### src/rtl/if_fetch_stage.sv
// Instruction-fetch stage: owns the PC, drives the combinational instruction
// memory and loads the IF/ID pipeline register (stall, flush, redirect, halt, faults).
module if_fetch_stage #(
    parameter logic [31:0] RESET_PC   = 32'h0000_0000,
    parameter int unsigned IMEM_DEPTH = 64,
    parameter logic [31:0] NOP_INSTR  = 32'h0000_0013
) (
    input  logic        clk,
    input  logic        rst_n,
    input  logic        stall_f,
    input  logic        stall_d,
    input  logic        flush_d,
    input  logic        redirect_valid,
    input  logic [31:0] redirect_target,
    input  logic        halt_req,
    output logic [31:0] imem_addr,
    input  logic [31:0] imem_rdata,
    output logic [31:0] pc_f,
    output logic [31:0] instr_d,
    output logic [31:0] pc_d,
    output logic [31:0] pc_plus4_d,
    output logic        valid_d,
    output logic [1:0]  fault,
    output logic [1:0]  state_o
);

    typedef enum logic [1:0] {
        BOOT = 2'b00,
        RUN  = 2'b01,
        HALT = 2'b10
    } state_t;

    localparam logic [1:0] FAULT_NONE     = 2'b00;
    localparam logic [1:0] FAULT_MISALIGN = 2'b01;
    localparam logic [1:0] FAULT_RANGE    = 2'b10;

    state_t      state, state_nx;
    logic [31:0] pc_nx, instr_nx, pc_d_nx, pc_plus4_nx;
    logic        valid_nx;
    logic [1:0]  fault_nx;
    logic        bubble;
    logic [31:0] pc_f_plus4;
    logic        out_of_range;

    assign imem_addr    = pc_f;
    assign state_o      = state;
    assign pc_f_plus4   = pc_f + 32'd4;
    assign out_of_range = {2'b00, pc_f[31:2]} >= IMEM_DEPTH;

    always_comb begin
        state_nx    = state;
        pc_nx       = pc_f;
        instr_nx    = instr_d;
        pc_d_nx     = pc_d;
        pc_plus4_nx = pc_plus4_d;
        valid_nx    = valid_d;
        fault_nx    = fault;
        bubble      = 1'b0;

        unique case (state)
            BOOT: begin
                bubble   = 1'b1;
                state_nx = RUN;
            end
            RUN: begin
                // Redirects squash the wrong-path word and override both stalls.
                if (redirect_valid && (redirect_target[1:0] != 2'b00)) begin
                    fault_nx = FAULT_MISALIGN;
                    state_nx = HALT;
                    bubble   = 1'b1;
                end else if (redirect_valid) begin
                    pc_nx  = redirect_target;
                    bubble = 1'b1;
                end else if (halt_req) begin
                    state_nx = HALT;
                    bubble   = 1'b1;
                end else if (out_of_range) begin
                    fault_nx = FAULT_RANGE;
                    state_nx = HALT;
                    bubble   = 1'b1;
                end else begin
                    if (!stall_f) pc_nx = pc_f_plus4;
                    if (flush_d) begin
                        bubble = 1'b1;
                    end else if (!stall_d) begin
                        instr_nx    = imem_rdata;
                        pc_d_nx     = pc_f;
                        pc_plus4_nx = pc_f_plus4;
                        valid_nx    = 1'b1;
                    end
                end
            end
            HALT: begin
                bubble = 1'b1;
            end
            default: begin
                state_nx = HALT;
                bubble   = 1'b1;
            end
        endcase

        // A bubble leaves pc_d/pc_plus4_d untouched.
        if (bubble) begin
            instr_nx = NOP_INSTR;
            valid_nx = 1'b0;
        end
    end

    always_ff @(posedge clk or negedge rst_n) begin
        if (!rst_n) begin
            state      <= BOOT;
            pc_f       <= RESET_PC;
            instr_d    <= NOP_INSTR;
            pc_d       <= '0;
            pc_plus4_d <= '0;
            valid_d    <= 1'b0;
            fault      <= FAULT_NONE;
        end else begin
            state      <= state_nx;
            pc_f       <= pc_nx;
            instr_d    <= instr_nx;
            pc_d       <= pc_d_nx;
            pc_plus4_d <= pc_plus4_nx;
            valid_d    <= valid_nx;
            fault      <= fault_nx;
        end
    end

endmodule

### config.mk
export PLATFORM = asap7
export DESIGN_NAME = if_fetch_stage
export DESIGN_NICKNAME = d
export VERILOG_FILES = /design/src/rtl/if_fetch_stage.sv
export SDC_FILE = /design/constraint.sdc
export NUM_CORES = 1
export LEC_CHECK = 0
export BUFFER_PORTS_ARGS = -buffer_cell BUFx2_ASAP7_75t_R
export CAP_MARGIN = 25
export CORE_MARGIN = 1
export CORE_UTILIZATION = 32
export CORNER = WC
export DETAILED_ROUTE_END_ITERATION = 10
export PLACE_DENSITY = 0.62
export RECOVER_POWER = 100
export REMOVE_ABC_BUFFERS = 1
export SETUP_SLACK_MARGIN = 40.0
export SLEW_MARGIN = 30
export SYNTH_ARGS = -nofsm -noshare
export SYNTH_HDL_FRONTEND = slang
export SYNTH_SLANG_ARGS = --single-unit
export TNS_END_PERCENT = 30
### constraint.sdc
# times in ps, capacitances in fF
create_clock -name clk -period 430 [get_ports clk]
set_input_delay 21.5 -clock clk [delete_from_list [all_inputs] [get_ports clk]]
set_output_delay 21.5 -clock clk [all_outputs]
set_load 10 [all_outputs]
After elaboration in Yosys (flattened, before gate mapping)
Index checks and enable logic that the tools add are counted.
- muxes and demuxes: 34
- bitwise gates (word level): 7
- shifts and indexed selects: 0
- reduce and logical (&&, ||, !) cells: 10
- div/mod/pow operators: 0
- add/subtract/negate cells: 1
- magnitude comparators: 1
- equality and inequality tests: 15
- $mul: 0
- operators by type and width (cell ; number):
    $mux W32 ; 12
    $add A32 B3 Y32 const B ; 1
    $ge A30 B7 Y1 const B ; 1
    $mux W1 ; 14
    $mux W2 ; 7
    $ne A2 B1 Y1 const B ; 7
    $reduce_and A7 Y1 ; 2
    $ne A2 B2 Y1 const B ; 4
    $not A1 Y1 ; 7
    $pmux W2 S3 ; 1
    $reduce_bool A2 Y1 ; 3
    $reduce_and A5 Y1 ; 1
    $ne A4 B4 Y1 const B ; 1
    $reduce_and A4 Y1 ; 1
    $ne A3 B3 Y1 const B ; 1
    $reduce_and A3 Y1 ; 1
    $eq A2 B1 Y1 const B ; 1
    $eq A2 B2 Y1 const B ; 1
    $logic_not A2 Y1 ; 1
    $logic_and A1 B1 Y1 ; 1
- register bits: 133
- latch bits: 0
- memories: 0
- output and inout bits: 165
- word-level logic and storage cells: 75
- ROM bits: 0
- memory bits (writable): 0

Logic depth before layout (Yosys ltp)
- depth in word-level cells: 8
- gate-level depth with buffers: 9

Worst setup path after synthesis
No wires, ideal clock.
- path kind: register -> register
- from: register state[1] (netlist: state_o[1])
- to: register pc_d[0]
- period minus slack after synthesis: 534.6 ps
- slack: -104.6 ps
- required time: 394.4 ps
- stages on the path, launching flop included: 9
- data arrival time: 499.0 ps
- path buffers: 3
- library setup time: 35.6 ps
- cells stage by stage: DFFASRHQNx1 -> INVx1 -> OR4x1 -> OR5x1 -> BUFx6f -> NOR2x2 -> BUFx12f -> BUFx12f -> OA21x2
- cells in the longest elaborated chain, start to end: 2
- RTL lines (item ; RTL line ; text):
    from (decl) ; 37 ; state_t state, state_nx;
    from (signal assigned) ; 119 ; state <= state_nx;
    $eq A2 B1 Y1 ; 60 ; unique case (state)
    $reduce_and A7 Y1 (no line) ; - ;
    to (signal assigned) ; 122 ; pc_d <= pc_d_nx;
    to (decl) ; 20 ; output logic [31:0] pc_d,
No other way between the ends.
A chain may end at the register's enable or synchronous reset.

Worst setup path in the final report
- from: register pc_f[18] (netlist: imem_addr[18])
- to: register pc_d[20]
- cells in the longest elaborated chain, start to end: 3
- RTL lines (item ; RTL line ; text):
    from (decl) ; 18 ; output logic [31:0] pc_f,
    from (signal assigned) ; 120 ; pc_f <= pc_nx;
    $ge A30 B7 Y1 ; 48 ; assign out_of_range = {2'b00, pc_f[31:2]} >= IMEM_DEPTH;
    $not A1 Y1 (no line) ; - ;
    $reduce_and A7 Y1 (no line) ; - ;
No other way between the ends.

==> results.py <==
metrics = {
    "run_status": {
        "status": "complete, but fails checks",
        "violations": "max-slew violations, negative setup slack",
    },
    "logic_synthesis": {
        "yosysWarningCount": 1,
        "ys_ff_latch": 131,
        "syn_area_per_cell_sq_um": 0.150,
        "yosysUniqueCellTypes": 29,
        "syn_inst": 601,
        "syn-cell-area_sq_um": 90.4,
        "ys_seq_area_share_pct": 55.0,
    },
    "critical_path": {
        "slowest_stage": "OR5x1",
        "end_kind": "register",
        "path_class": "register to register",
        "critPathArrivalTime_ps": 546,
        "crit_required_ps": 541,
        "path_cells": "AND4x1, NAND2x1, OR5x1, NOR2x2, BUFx6f, BUFx6f, NOR2x1",
        "crit_path_start": "imem_addr[18]",
        "worstPathMaxFanout": 15,
        "crit_end": "pc_d[20]",
        "r2r_cells": 7,
        "crit_cells": 7,
        "crit_path_frequent_cell": "BUFx6f",
        "regToRegEndpoint": "pc_d[20]",
        "crit_buf_inv": 2,
        "cp_top_family": "simple AND/OR/NAND/NOR gates",
        "r2r_start": "imem_addr[18]",
        "regToRegSetupSlack_ps": -5,
        "max_stage_delay_ps": 102,
        "start_kind": "register",
    },
    "timing": {
        "rsz0062_at_grt": "true",
        "setup_viol": 38,
        "worst_clock_skew_ps": 9.50,
        "finalHoldViolations": 0,
        "period_minus_slack_ps": 435,
        "slew_headroom_pct": -54.4,
        "slew_viol_final": 67,
        "fmax_mhz": 2300,
        "max_slew.worst_pin.slew_ps": 494,
        "final.period_utilization_pct": 101,
        "timing.final.ws_setup_ps": -5.35,
        "holdWs_ps": 4.25,
    },
    "floorplanning": {
        "num_rows": 61,
        "die_y_um": 18.8,
        "io_pins": 236,
        "dieArea_sq_um": 354,
        "initial_core_util_pct": 32.8,
        "fp.dieW_um": 18.8,
        "core_sq_um": 276,
    },
    "route": {
        "wl_mm": 2.51,
        "drtIter0Drc": 160,
        "drc": 0,
        "drtPass1Iterations": 3,
        "num_vias": 7830,
        "via_per_inst": 5.91,
        "wl_per_cell_um": 1.90,
        "ant_nets": 0,
    },
    "layout": {
        "finalNetCount": 1261,
        "drive_above_1_share_pct": 53.3,
        "postLayoutCoreUtil_pct": 50.2,
        "n_antenna_cell": 0,
        "final_common_cell": "BUFx2",
        "final_cell_mix": "BUFx2 (477), INVx1 (137), DFFASRHQNx1 (131), TIEHIx1 (131), NOR2x1 (38)",
        "finalInstanceArea_sq_um": 138,
        "syn2layout_area_growth_pct": 53.1,
        "instances_no_fill": 1325,
    },
    "clock_tree": {
        "clockBufferDepth": 2,
        "cts_buffers": 17,
        "clockRootBuffer": "BUFx4",
        "clk_latency_ps": 124,
        "cts.sink_count": 131,
        "cts_tree": "done",
        "cts_max_level": 4,
        "clkTransAtPathRegs_ps": 24,
    },
    "global_route": {
        "grt_pass1_vias": 7336,
        "grt_max_degree": 67,
        "grt_pass1_wl_mm": 3.82,
        "grt_overflow": 0,
        "grt_usage_pct": 8.57,
    },
    "power_and_ir_drop": {
        "p_leak_nw": 1680,
        "irDropWorstVdd_mv": 2.03,
        "power_w": 0.000614,
        "powerDensity_nw_per_um2": 4440,
    },
    "place": {
        "gp_congestion": 0.551,
        "port_buffers": 235,
        "hpwl_mm": 1.72,
        "dpl.cell_count": 1086,
        "place_area_sq_um": 116,
    },
    "min_path": {
        "hold_path_class": "primary input to register",
        "whs_path_depth": 4,
    },
    "job": {
        "maxCapViolCount": 0,
    },
}
==> stage by stage <==
stage	setup WS, ps	TNS (ps)
floorplan	-399	-41465
global placement	-9.76	-37.9
detailed placement	-13.3	-95.3
CTS	-5.14	-95.5
global route	-17.8	-861
finish	-5.35	-102
==> Yosys cell counts, drive strengths merged <==
| cell type | count | area, sq um |
|---|---|---|
| AND2 | 10 | 0.875 |
| AND3 | 10 | 0.875 |
| AND4 | 7 | 0.714 |
| AND5 | 1 | 0.117 |
| AO21 | 16 | 1.40 |
| AO22 | 49 | 6.84 |
| AO221 | 1 | 0.146 |
| AO32 | 4 | 0.467 |
| AOI21 | 1 | 0.117 |
| AOI22 | 12 | 1.75 |
| BUF | 70 | 6.88 |
| DFFASRHQN | 131 | 49.7 |
| INV | 144 | 6.30 |
| NAND2 | 7 | 0.612 |
| NOR2 | 56 | 4.96 |
| OA21 | 20 | 2.04 |
| OAI21 | 14 | 1.63 |
| OR2 | 3 | 0.262 |
| OR3 | 19 | 1.66 |
| OR4 | 8 | 0.816 |
| OR5 | 12 | 1.40 |
| TIEHI | 1 | 0.0437 |
| XNOR2 | 4 | 0.642 |
| XOR2 | 1 | 0.160 |
==> worst register-to-register path, delay by kind of cell (launching register included) <==
kind	cells	stage delay, ps
DFF	1	91
buffers and inverters	2	90
and+or+nand+nor	5	241
==> layer usage <==
layer | vias up | share of wire (%) | GRT usage (%) | routed length, um
M1 | 2932 | - | - | -
M2 | 4132 | 34 | 18.3 | 847
M3 | 654 | 48 | 17.4 | 1200
M4 | 110 | 15 | 3.97 | 379
M5 | 2 | 3.4 | 2.53 | 85
M6 | 0 | 0 | 0 | 0
M7 | - | 0 | 0 | 0
==> what timing repair did <==
| item | CTS | global route |
|---|---|---|
| pin swaps | 55 | 20 |
| setup buffers | 9 | 4 |
| endpoints found under the setup margin | 137 | 157 |
| cloned | 2 | 0 |
| endpoints found under the hold margin | 138 | 10 |
| hold buffers | 182 | 10 |
==> worst min-delay path by stage <==
stage                                    from             to  slack [ps]
after detailed placement        imem_rdata[1]     instr_d[1]          55
after floorplan                         rst_n     instr_d[0]         -21
after global routing           imem_rdata[29]    instr_d[29]         0.3
after CTS                 redirect_target[21]  imem_addr[21]        0.03
final                                 stall_d        valid_d           4
after global placement          imem_rdata[0]     instr_d[0]          55
==> cell families after synthesis <==
logic type             count (synthesis)  synth area share [%]
buffers and inverters                214                  14.6
AND/OR/NAND/NOR                      133                  13.6
flip-flops                           131                  55.0
AO/OA/AOI/OAI                        117                  15.9
XOR/XNOR                               5                 0.887
other                                  1                0.0484
==> where the power goes <==
| part | leakage (nW) | switching (W) | internal [W] |
|---|---|---|---|
| Clock | 98.0 | 0.000125 | 0.000157 |
| Sequential | 316 | 0.00000370 | 0.000208 |
| Combinational | 1270 | 0.0000738 | 0.0000449 |
==> registers in the layout, summed over array words and instances (netlist names) <==
signal,cells
instr_d,32
pc_d,32
imem_addr,32
pc_plus4_d,30
valid_d,1
state_o,2
fault,2
==> final cells by class <==
cell class	count	area (sq um)
Inverter	144	6.42
Tap cell	122	3.56
Clock buffer	19	3.78
Sequential cell	131	49.7
Fill cell	1410	137
Tie cell	131	5.73
Timing Repair Buffer	510	39.2
Multi-Input combinational cell	255	28.6
Clock inverter	13	1.41
(Power assumes the default switching activity.)
